$ cat src/rtl/ldst_dataio_queue.sv
// -----------------------------------------------------------------------------
// ldst_dataio_queue
//
// In-order request queue between execute port 3 (DATAIO) and the data
// memory/MMU port. Requests are buffered in a P_DEPTH-entry FIFO. The head
// entry is offered to memory while fewer than P_OUTSTANDING requests are in
// flight. Memory responses arrive in issue order and are handed back to the
// execute port as a one-cycle oEXE_VALID pulse.
//
// Ports:
//   iCLOCK, inRESET          clock, synchronous active-low reset
//   iEXE_*  / oEXE_BUSY      request side from execute (push unless busy)
//   oEXE_VALID / oEXE_DATA   registered response pulse and held load data
//   oMEM_*  / iMEM_BUSY      head-entry request to memory (issue unless busy)
//   iMEM_VALID / iMEM_DATA   in-order memory responses
//   oQUEUE_EMPTY             no queued and no in-flight requests
//   oERR_UNEXPECTED          sticky flag: response arrived with none in flight
//   oPERF_STALL_CNT          cycles oMEM_REQ was held off by iMEM_BUSY
//
// Optional feature macro: LDST_DATAIO_QUEUE_STALL_CNT_EN
//   defined   -> saturating 32-bit stall counter drives oPERF_STALL_CNT
//   undefined -> oPERF_STALL_CNT is tied to zero
// -----------------------------------------------------------------------------
module ldst_dataio_queue #(
    parameter int P_DEPTH       = 4,
    parameter int P_DEPTH_N     = 2,
    parameter int P_OUTSTANDING = 2
) (
    input  logic        iCLOCK,
    input  logic        inRESET,
    // execute side
    input  logic        iEXE_REQ,
    output logic        oEXE_BUSY,
    input  logic        iEXE_RW,
    input  logic [1:0]  iEXE_ORDER,
    input  logic [3:0]  iEXE_MASK,
    input  logic [13:0] iEXE_TID,
    input  logic [1:0]  iEXE_MMUMOD,
    input  logic [31:0] iEXE_PDT,
    input  logic [31:0] iEXE_ADDR,
    input  logic [31:0] iEXE_DATA,
    output logic        oEXE_VALID,
    output logic [31:0] oEXE_DATA,
    // memory side
    output logic        oMEM_REQ,
    input  logic        iMEM_BUSY,
    output logic        oMEM_RW,
    output logic [1:0]  oMEM_ORDER,
    output logic [3:0]  oMEM_MASK,
    output logic [13:0] oMEM_TID,
    output logic [1:0]  oMEM_MMUMOD,
    output logic [31:0] oMEM_PDT,
    output logic [31:0] oMEM_ADDR,
    output logic [31:0] oMEM_DATA,
    input  logic        iMEM_VALID,
    input  logic [31:0] iMEM_DATA,
    // status
    output logic        oQUEUE_EMPTY,
    output logic        oERR_UNEXPECTED,
    output logic [31:0] oPERF_STALL_CNT
);

    typedef struct packed {
        logic        rw;
        logic [1:0]  order;
        logic [3:0]  mask;
        logic [13:0] tid;
        logic [1:0]  mmumod;
        logic [31:0] pdt;
        logic [31:0] addr;
        logic [31:0] data;
    } req_t;

    localparam logic [P_DEPTH_N:0]   L_DEPTH       = (P_DEPTH_N+1)'(P_DEPTH);
    localparam logic [P_DEPTH_N:0]   L_CNT_ONE     = (P_DEPTH_N+1)'(1);
    localparam logic [P_DEPTH_N-1:0] L_PTR_ONE     = P_DEPTH_N'(1);
    localparam logic [2:0]           L_OUTSTANDING = 3'(P_OUTSTANDING);

    req_t                 fifo [P_DEPTH];
    req_t                 push_entry;
    req_t                 head;
    logic [P_DEPTH_N-1:0] wr_ptr;
    logic [P_DEPTH_N-1:0] rd_ptr;
    logic [P_DEPTH_N:0]   count;
    logic [2:0]           outstanding;
    logic                 push;
    logic                 issue;
    logic                 resp_ok;

    assign push_entry = '{rw: iEXE_RW, order: iEXE_ORDER, mask: iEXE_MASK,
                          tid: iEXE_TID, mmumod: iEXE_MMUMOD, pdt: iEXE_PDT,
                          addr: iEXE_ADDR, data: iEXE_DATA};

    assign oEXE_BUSY    = (count == L_DEPTH);
    // Issue depends only on registered count, so a freshly pushed entry
    // cannot reach memory before the following cycle.
    assign oMEM_REQ     = (count != '0) && (outstanding < L_OUTSTANDING);
    assign oQUEUE_EMPTY = (count == '0) && (outstanding == '0);

    assign push    = iEXE_REQ && !oEXE_BUSY;
    assign issue   = oMEM_REQ && !iMEM_BUSY;
    assign resp_ok = iMEM_VALID && (outstanding != '0);

    assign head        = fifo[rd_ptr];
    assign oMEM_RW     = head.rw;
    assign oMEM_ORDER  = head.order;
    assign oMEM_MASK   = head.mask;
    assign oMEM_TID    = head.tid;
    assign oMEM_MMUMOD = head.mmumod;
    assign oMEM_PDT    = head.pdt;
    assign oMEM_ADDR   = head.addr;
    assign oMEM_DATA   = head.data;

    // NOTE: the payload array has no reset; validity is tracked entirely by
    // the pointers and count, so clearing it would only cost reset fan-out.
    always_ff @(posedge iCLOCK) begin
        if (push) begin
            fifo[wr_ptr] <= push_entry;
        end
    end

    // NOTE: all sequential state uses non-blocking assignments so every
    // register samples the pre-edge values regardless of statement order.
    always_ff @(posedge iCLOCK) begin
        if (!inRESET) begin
            wr_ptr          <= '0;
            rd_ptr          <= '0;
            count           <= '0;
            outstanding     <= '0;
            oEXE_VALID      <= 1'b0;
            oEXE_DATA       <= '0;
            oERR_UNEXPECTED <= 1'b0;
        end else begin
            if (push) begin
                wr_ptr <= wr_ptr + L_PTR_ONE;
            end
            if (issue) begin
                rd_ptr <= rd_ptr + L_PTR_ONE;
            end

            unique case ({push, issue})
                2'b10:   count <= count + L_CNT_ONE;
                2'b01:   count <= count - L_CNT_ONE;
                default: count <= count;
            endcase

            unique case ({issue, resp_ok})
                2'b10:   outstanding <= outstanding + 3'd1;
                2'b01:   outstanding <= outstanding - 3'd1;
                default: outstanding <= outstanding;
            endcase

            // Stores pulse too; oEXE_DATA otherwise holds the last response.
            oEXE_VALID <= resp_ok;
            if (resp_ok) begin
                oEXE_DATA <= iMEM_DATA;
            end

            if (iMEM_VALID && (outstanding == '0)) begin
                oERR_UNEXPECTED <= 1'b1;
            end
        end
    end

`ifdef LDST_DATAIO_QUEUE_STALL_CNT_EN
    logic [31:0] stall_cnt;

    always_ff @(posedge iCLOCK) begin
        if (!inRESET) begin
            stall_cnt <= '0;
        end else if (oMEM_REQ && iMEM_BUSY && (stall_cnt != '1)) begin
            stall_cnt <= stall_cnt + 32'd1;
        end
    end

    assign oPERF_STALL_CNT = stall_cnt;
`else
    assign oPERF_STALL_CNT = 32'h0;
`endif

endmodule

$ cat config.mk
export PLATFORM = ihp-sg13g2
export DESIGN_NAME = ldst_dataio_queue
export DESIGN_NICKNAME = d
export VERILOG_FILES = /design/src/rtl/ldst_dataio_queue.sv
export SDC_FILE = /design/constraint.sdc
export NUM_CORES = 1
export LEC_CHECK = 0
export BUFFER_PORTS_ARGS = -buffer_cell sg13g2_buf_2
export CORE_MARGIN = 24
export CORE_UTILIZATION = 52
export CTS_BUF_LIST = sg13g2_buf_4 sg13g2_buf_8
export DETAILED_ROUTE_END_ITERATION = 7
export PLACE_DENSITY = 0.71
export SLEW_MARGIN = 15
export SYNTH_ARGS = -nofsm -noshare
export SYNTH_HDL_FRONTEND = slang
export SYNTH_SLANG_ARGS = --single-unit
$ cat constraint.sdc
create_clock -name iCLOCK -period 2 [get_ports iCLOCK]
set_clock_uncertainty 0.2 [all_clocks]
set_input_delay 0.3 -clock iCLOCK [delete_from_list [all_inputs] [get_ports iCLOCK]]
set_output_delay 0.3 -clock iCLOCK [all_outputs]
set_load 0.05 [all_outputs]
==> metrics.txt, run 1 <==
outcome finished, violations left; failing checks max-fanout violations; CTS tree built; worst-case reg-to-reg path depth 7; Hold Crit Depth 4; DRC errors left 0; final worst slack 130 ps; Metal4 Wirelength 583 µm; Max Cap Viol 0; max_slew headroom 88.6%; core area 81,400 µm²; worst reg2reg setup slack 390 ps; worst hold endpoint outstanding[1]$_SDFFE_PN0P_; Worst-Skew Late Latency approximately 350 ps; Max Fclk 535 MHz; Finished Layout Cells 2,521; Power, Total 0.0309 W; period utilization 93.5%; max-fanout violation count 1; max-slew violation count 0; Post-DP Area between 40,000 and 50,000 µm²; deepest clock path buffer count 3; # clock sinks 522; Final min period around 1900 ps; Worst setup SP type register; share of the synthesized area in the top cell type 59.6%; Net Sw Frac 20.5%; drt wl/cell ~30 µm; filler cell count 3,481; total routed wirelength 77,600 µm; DR WL Metal3 34,500 µm; Final ANT Viol Nets 0; full die area 112,000 µm²; Die Width 335 µm; placed cell count between 2,000 and 2,500; via count roughly 14,000; worst flop-to-flop path endpoint fifo[0][109]$_DFFE_PP_; layout cell share with drive strength beyond 1 19.4%; CP endpoint kind output pin; Final setup viols 0; largest net degree at the start of global routing 17; Gate power share 18.3%; WS Path Type register to output pin; diode count 0; Rows 75; Synth Instances around 1,400; PwrDens slightly below 600 nW/µm²; crit-path max FO 8; CTS Buf Count 83; DIE HEIGHT 335 µm; final hold vios 0; RSZ-0062 raised after global routing no; IR drop worst, VDD a little under 9 mV; sw power between 0.006 and 0.007 W; Initial Util a little over half; I/O pin cnt about 340; FF+latch count, synth 522; hpwl dp 59,400 µm; DRT Pass-1 Iters 4; top_reg_cell synth dfrbpq_1; part of the power in the clock network 20.1%; Netlist cell types 31; tap cells 0; Reg power frac 61.6%; initial DRC count 492; DR vias/cell around 5.4; WP data required 1500 ps; worst r2r src count[0]$_SDFFE_PN0P_; leakage power total ~2200 nW; top-count cell post-synth dfrbpq_1; Root Buffer buf_8; Metal2 Wirelength 42,500 µm; area of the multi-input gates 14,600 µm²; largest cells by area after synthesis dfrbpq_1 60%, mux2_1 21%, mux4_1 11%; vias in the first global route 15,500; Area growth syn-to-layout 24.9%; Syn Area/Cell 31.0 µm²; Synth area leader dfrbpq_1; most common library cells after synthesis 522 x dfrbpq_1, 508 x mux2_1, 119 x mux4_1; Post-Syn Area around 43,000 µm²; HP Class primary input to register; Final GP Congestion 0.552; total negative slack 0 ps; Worst-Margin Slew approximately 290 ps; grt total ovfl 0; clock slew at reported path FFs 30 ps; sequential element share of the synthesized area 59.6%; nets@finish approximately 2,700; global-route wire length before repair between 100,000 and 150,000 µm; GRT Overall Usage 8.90%; Ys Warns 1; H-Tree Depth 4; register area about 26,000 µm²; dpl ws between 200 and 300 ps; port bufs 311; HP Start iMEM_VALID; Pint ~0.025 W; final instance area roughly 54,000 µm²; postcts setup bufs 0; WP data arrival between 1000 and 1500 ps; initial antenna violation count 0
area by class of cell:
cell class | count | share of cell area, %
Sequential cell | 522 | 47.7
Clock inverter | 1 | 0.0339
Timing Repair Buffer | 620 | 13.1
Tie cell | 554 | 7.50
Clock buffer | 97 | 4.27
Multi-Input combinational cell | 718 | 27.3
Inverter | 9 | 0.0948
cells in the final DEF (no fill, tap or decap):
cell type	instances
tiehi	522
dfrbpq_1	521
mux2_1	508
buf_2	343
dlygate4sd3_1	153
mux4_1	119
buf_8	117
buf_1	81
and2_1	35
tielo	32
buf_4	23
nor2_1	10
inv_1	8
nand3_1	6
o21ai_1	6
nor3_1	5
nand2b_1	5
xnor2_1	4
a21oi_1	3
or3_1	2
nor2_2	2
nand3b_1	2
a21o_1	2
and3_1	2
a221oi_1	2
inv_2	1
a21oi_2	1
nor3_2	1
nor2b_1	1
xor2_1	1
nand2_1	1
dfrbpq_2	1
inv_8	1
power by group through the flow:
stage / Clock [W] / Combinational (W) / Sequential [W]
detailed placement: 0 / 0.00543 / 0.0192
finish: 0.00620 / 0.00566 / 0.0190
floorplan: 0 / 0.00434 / 0.0188
CTS: 0.00628 / 0.00568 / 0.0191
global route: 0.00664 / 0.00605 / 0.0193
global placement: 0 / 0.00536 / 0.0191
per-stage QoR:
step	hold slack, ps	util [%]
floorplan	98.5	-
finish	60.3	65.9
detailed placement	109	59.8
CTS	7.26	65.7
global placement	108	59.8
global route	11.2	65.9
worst max-delay path: stages (launching register included):
cell	delay, ps
dfrbpq_1	220
buf_8	120
buf_4	150
buf_2	140
mux4_1	240
buf_2	150
routing by layer:
metal / part of all wire [%] / global-route usage [%] / vias to the layer above
Metal5: 0 / 0 / -
Metal4: 0.75 / 0.0794 / 0
Metal3: 44 / 14.6 / 87
Metal2: 55 / 21.7 / 6265
Metal1: - / - / 7315
flip-flops by register name, indices dropped and copies added, names as in the netlist, named ones only:
name             count
oEXE_VALID           1
wr_ptr               2
count                3
fifo               476
rd_ptr               2
oEXE_DATA           32
outstanding          3
oERR_UNEXPECTED      1
cells by family after synthesis:
group	after synthesis	share of synthesized area (%)
XOR/XNOR	5	0.169
flip-flops	522	59.6
AND/OR/NAND/NOR	72	1.55
multiplexers	627	32.1
AO/OA/AOI/OAI	14	0.351
other	2	0.0338
buffers and inverters	143	6.23
worst max path at each step:
stage	slack, ps	cells after the start	from	to
2_1_floorplan	470	4	register	oMEM_PDT[19]
3_3_place_gp	280	8	iEXE_REQ	fifo[0][116]$_DFFE_PP_
3_5_place_dp	270	8	iEXE_REQ	fifo[0][84]$_DFFE_PP_
4_1_cts	4	5	register	oMEM_TID[1]
5_1_grt	4	5	register	oMEM_ADDR[11]
6_report	130	5	register	oMEM_ADDR[15]
repair_timing:
item,in CTS,in global routing
hold buffers,153,0
gates resized for setup,12,20
setup endpoints to repair,62,55
endpoints found under the hold margin,509,0
Power figures use the tool's default switching activity.
==> inputs of run 2 (changes only) <==
--- a/config.mk
+++ b/config.mk
@@ -8,8 +8,8 @@
 export BUFFER_PORTS_ARGS = -buffer_cell sg13g2_buf_2
 export CORE_MARGIN = 24
 export CORE_UTILIZATION = 52
-export CTS_BUF_LIST = sg13g2_buf_4 sg13g2_buf_8
 export DETAILED_ROUTE_END_ITERATION = 7
+export GPL_ROUTABILITY_DRIVEN = 0
 export PLACE_DENSITY = 0.71
 export SLEW_MARGIN = 15
 export SYNTH_ARGS = -nofsm -noshare
==> run 2 against run 1 <==
  * The flow still finishes with violations (max-fanout violations)
  * Sequential cell count stayed put
  * Largest power group unchanged
  * Cell area increased by 3.6%
  * Count of clock-buffer cells in the layout is 1 higher
  * Combinational power barely moved
  * Via count about the same
  * Critical path depth unchanged
  * Critical endpoint is now oMEM_ADDR[14]
  * Sequential power barely moved
  * Wire length rose by 0.84%
  * First-iteration DRC count is 7.5% higher
  * Clock power rose by 68%
==> metrics.txt, run 2 (synthesis results as in run 1) <==
core area roughly 80,000 µm²; Initial Util 52.7%; leakage power total 2120 nW; Max Fclk 530 MHz; WS Path Type register to output pin; Post-DP Area roughly 50,000 µm²; max-slew violation count 0; total routed wirelength 78,200 µm; worst-case reg-to-reg path depth 7; Top reg by flops fifo; final instance area between 50,000 and 60,000 µm²; RSZ-0062 raised after global routing no; HP Class primary input to register; WP data required 1500 ps; Final setup viols 0; Die Width 335 µm; grt total ovfl 0; hpwl dp 59,400 µm; final worst slack 113 ps; IR drop worst, VDD 8.37 mV; initial antenna violation count 0; clock slew at reported path FFs about 30 ps; WP data arrival about 1400 ps; Worst-Margin Slew 291 ps; Metal4 Wirelength between 600 and 700 µm; Worst setup SP type register; Final ANT Viol Nets 0; crit-path max FO 8; PwrDens 632 nW/µm²; Hold Crit Depth 3; Power, Total 0.0351 W; full die area 112,000 µm²; deepest clock path buffer count 3; Largest register FFs between 400 and 500; max-fanout violation count 1; DRC errors left 0; DRT Pass-1 Iters 4; Metal2 Wirelength ~43,000 µm; global-route wire length before repair 118,000 µm; drt wl/cell 31.1 µm; port bufs 311; initial DRC count 529; total negative slack 0 ps; Root Buffer buf_16; max_slew headroom about nine tenths; layout cell share with drive strength beyond 1 19.3%; period utilization a little over nine tenths; Rows 75; CTS tree built; Worst-Skew Late Latency 320 ps; Area growth syn-to-layout 29.4%; most common library cell in the layout ignoring fill and taps tiehi; outcome finished, violations left; I/O pin cnt between 300 and 400; H-Tree Depth 4; DR WL Metal3 34,300 µm; CTS Buf Count 83; most frequent cells in the layout 522 x tiehi, 521 x dfrbpq_1, 508 x mux2_1, 346 x buf_2, 144 x dlygate4sd3_1; biggest regs fifo: 476 flops, oEXE_DATA: 32 flops; CP endpoint kind output pin; Max Cap Viol 0; via count 13,700; GRT Overall Usage under 10%; diode count 0; failing checks max-fanout violations; tap cells 0; nets@finish around 2,700; DIE HEIGHT 335 µm; final hold vios 0; DR vias/cell around 5.4; vias in the first global route 15,600; largest net degree at the start of global routing 17; dpl ws 271 ps; filler cell count 3,304; # clock sinks 522; Final min period around 1900 ps
run 2: changes by cell type in the layout (fill, tap and decap cells not counted), sizes merged:
cell and change:
dlygate4sd3 -9, buf +1, inv -1
run 2: final timing paths:
kind	startpoint	endpoint	slack, ps
setup reg to reg	count[0]$_SDFFE_PN0P_	fifo[0][83]$_DFFE_PP_	380
hold reg to reg	fifo[1][81]$_DFFE_PP_	fifo[1][81]$_DFFE_PP_	110
setup / recovery	register	oMEM_ADDR[14]	110
hold / removal	iMEM_DATA[24]	oEXE_DATA[24]$_SDFFE_PN0P_	50
run 2: what timing repair did:
action,CTS,global route
endpoints found under the hold margin,503,0
endpoints found under the setup margin,37,34
cloned,0,0
resized for setup,6,12
hold buffers,144,0
setup buffers,0,0
run 2: layer usage:
layer	share of wire, %	track usage, %	vias to the layer above
Metal1	-	-	7299
Metal2	55	22.3	6269
Metal3	44	14.4	101
Metal4	0.87	0.0303	0
Metal5	0	0	-
run 2: report_power, final:
group | switching (W) | internal [W] | total (W)
Clock | 0.00325 | 0.00710 | 0.0104
Sequential | 0.00102 | 0.0181 | 0.0191
Combinational | 0.00269 | 0.00295 | 0.00563
run 2: per-stage QoR:
step,instances,utilization [%],hold slack [ps]
finish,2512,68.2,50.6
global route,2512,68.2,2.25
CTS,2512,68.1,0.218
detailed placement,2270,59.8,109
global placement,2270,59.8,108
floorplan,1937,-,98.5
run 2: cell type report:
type                       count  area (µm²)  share of cell area, %
inverter                       9        50.8                 0.0915
timing repair buffer         611        6780                   12.2
sequential                   522       25600                   46.1
clock buffer                  98        4450                   8.01
multi-input combinational    718       14600                   26.4
tie                          554        4020                   7.24
run 2: worst max-delay path, stage by stage, from the launching register on:
cell	delay (ps)
dfrbpq_1	210
buf_8	120
buf_4	140
buf_1	170
mux4_1	270
buf_2	150
==> inputs of run 3 (changes only) <==
--- a/config.mk
+++ b/config.mk
@@ -7,10 +7,12 @@
 export LEC_CHECK = 0
 export BUFFER_PORTS_ARGS = -buffer_cell sg13g2_buf_2
 export CORE_MARGIN = 24
-export CORE_UTILIZATION = 52
+export CORE_UTILIZATION = 30
+export CTS_CLUSTER_DIAMETER = 50
 export DETAILED_ROUTE_END_ITERATION = 7
 export GPL_ROUTABILITY_DRIVEN = 0
-export PLACE_DENSITY = 0.71
+export PLACE_DENSITY = 0.44
+export REMOVE_ABC_BUFFERS = 1
 export SLEW_MARGIN = 15
 export SYNTH_ARGS = -nofsm -noshare
 export SYNTH_HDL_FRONTEND = slang
==> run 3 against run 2 <==
  * The flow still finishes with violations (max-fanout violations)
  * Sequential power about the same
  * Sequential cell count unchanged
  * First-iteration DRC count decreased by 47%
  * Cell count increased by 4.9%
  * Critical path depth decreased by 1
  * Via count increased by 0.29%
  * Clock power increased by 43%
  * Utilization decreased by 27 points
  * Worst setup slack improved by 63 ps
  * Power increased by 13%
==> metrics.txt, run 3 (synthesis results as in run 1) <==
crit-path max FO 8; RSZ-0062 raised after global routing yes; Rows 99; hpwl dp between 60,000 and 70,000 µm; failing checks max-fanout violations; worst-case reg-to-reg path depth 6; CTS Buf Count 122; Die Width approximately 430 µm; initial DRC count 282; outcome finished, violations left; grt total ovfl 0; biggest regs fifo: 476 flops, oEXE_DATA: 32 flops; via count 13,700; initial antenna violation count 0; DRC errors left 0; deepest clock path buffer count 3; worst reg2reg setup slack 330 ps; period utilization between 90% and 100%; HP Class register to register; total negative slack 0 ps; register area 25,600 µm²; vias in the first global route 16,200; Hold Crit Depth 1; Max Fclk 548 MHz; DR vias/cell 5.20; Worst-Skew Late Latency 340 ps; GRT Overall Usage 6.21%; Root Buffer buf_16; CTS tree built; worst flop-to-flop path endpoint oEXE_DATA[14]$_SDFFE_PN0P_; core area 141,000 µm²; Max Cap Viol 0; H-Tree Depth 4; leakage power total approximately 5700 nW; Initial Util 30.3%; WS Path Type register to output pin; WP data required ~1500 ps; drt wl/cell 33.1 µm; Worst setup SP type register; Worst-Margin Slew 312 ps; # clock sinks 522; final core occ 41.4%; global-route wire length before repair 129,000 µm; final hold vios 0; max-fanout violation count 1; PwrDens 678 nW/µm²; max_slew headroom 87.6%; largest net degree at the start of global routing 17; worst setup path endpoint oMEM_DATA[6]; DRT Pass-1 Iters 4; most common library cell in the layout ignoring fill and taps tiehi; Top reg by flops fifo; tap cells 0; Final min period 1820 ps; diode count 0; filler cell count ~8,100; port bufs 311; Final ANT Viol Nets 0; most frequent cells in the layout 522 x tiehi, 521 x dfrbpq_1, 508 x mux2_1, 344 x buf_2, 154 x dlygate4sd3_1; clock slew at reported path FFs 20 ps; CP endpoint kind output pin; full die area ~180,000 µm²; area of the multi-input gates 14,600 µm²; total routed wirelength 87,300 µm; layout cell share with drive strength beyond 1 23.0%; Largest register FFs 476; I/O pin cnt 344; worst r2r src outstanding[2]$_SDFFE_PN0P_; max-slew violation count 0; Final setup viols 0; IR drop worst, VDD around 8.3 mV; DIE HEIGHT approximately 430 µm; WP data arrival 1320 ps; Area growth syn-to-layout 36.5%; nets@finish between 2,000 and 3,000
-- run 3: what timing repair did --
action                                  4_1_cts  5_1_grt
endpoints found under the setup margin      101       33
setup buffers                                 1        0
hold buffers                                154        0
gates resized for setup                      29       20
endpoints found under the hold margin       513        0
pin swaps                                     0        0
-- run 3: routing by layer --
layer	global-route usage [%]	routed length, µm	up-vias	part of all wire, %
Metal3	11.5	43600	13	50
Metal5	0	0	-	0
Metal4	0	28	0	0.032
Metal1	-	-	7518	-
Metal2	13.5	43600	6178	50
-- run 3: area by class of cell --
cell class / instances / area share [%]
Sequential cell: 522 / 43.7
Clock inverter: 55 / 0.731
Clock buffer: 156 / 11.3
Multi-Input combinational cell: 718 / 25.0
Tie cell: 554 / 6.86
Timing Repair Buffer: 621 / 12.4
Inverter: 9 / 0.0867
-- run 3: power by group --
part | internal, W | switching (W)
registers | 0.0181 | 0.00101
logic | 0.00303 | 0.00271
clock network | 0.0106 | 0.00425
-- run 3: metrics by stage --
stage / instance area, µm² / total power (W) / setup WS [ps] / hold slack (ps) / std cells
2_1_floorplan: 44300 / 0.0237 / -2950 / 99.6 / 1803
3_3_place_gp: 48800 / 0.0247 / 186 / 108 / 2269
3_5_place_dp: 48800 / 0.0248 / 176 / 109 / 2269
5_1_grt: 58600 / 0.0411 / -4.14 / 52.9 / 2635
4_1_cts: 58500 / 0.0400 / -0.226 / 20.6 / 2635
6_report: 58600 / 0.0397 / 176 / 113 / 2635
-- run 3: worst min-delay path by stage --
stage	startpoint	endpoint	slack [ps]
after CTS	iMEM_BUSY	rd_ptr[1]$_SDFFE_PN0P_	20
after floorplan	fifo[2][0]$_DFFE_PP_	fifo[2][0]$_DFFE_PP_	100
after detailed placement	fifo[0][64]$_DFFE_PP_	fifo[0][64]$_DFFE_PP_	110
final	fifo[0][53]$_DFFE_PP_	fifo[0][53]$_DFFE_PP_	110
after global placement	fifo[2][93]$_DFFE_PP_	fifo[2][93]$_DFFE_PP_	110
after global routing	iMEM_BUSY	count[1]$_SDFFE_PN0P_	50
-- run 3: critical path, stage by stage (launching register included) --
cell and delay (ps):
dfrbpq_1 200, buf_4 170, buf_4 200, mux4_1 260
buf_2 150
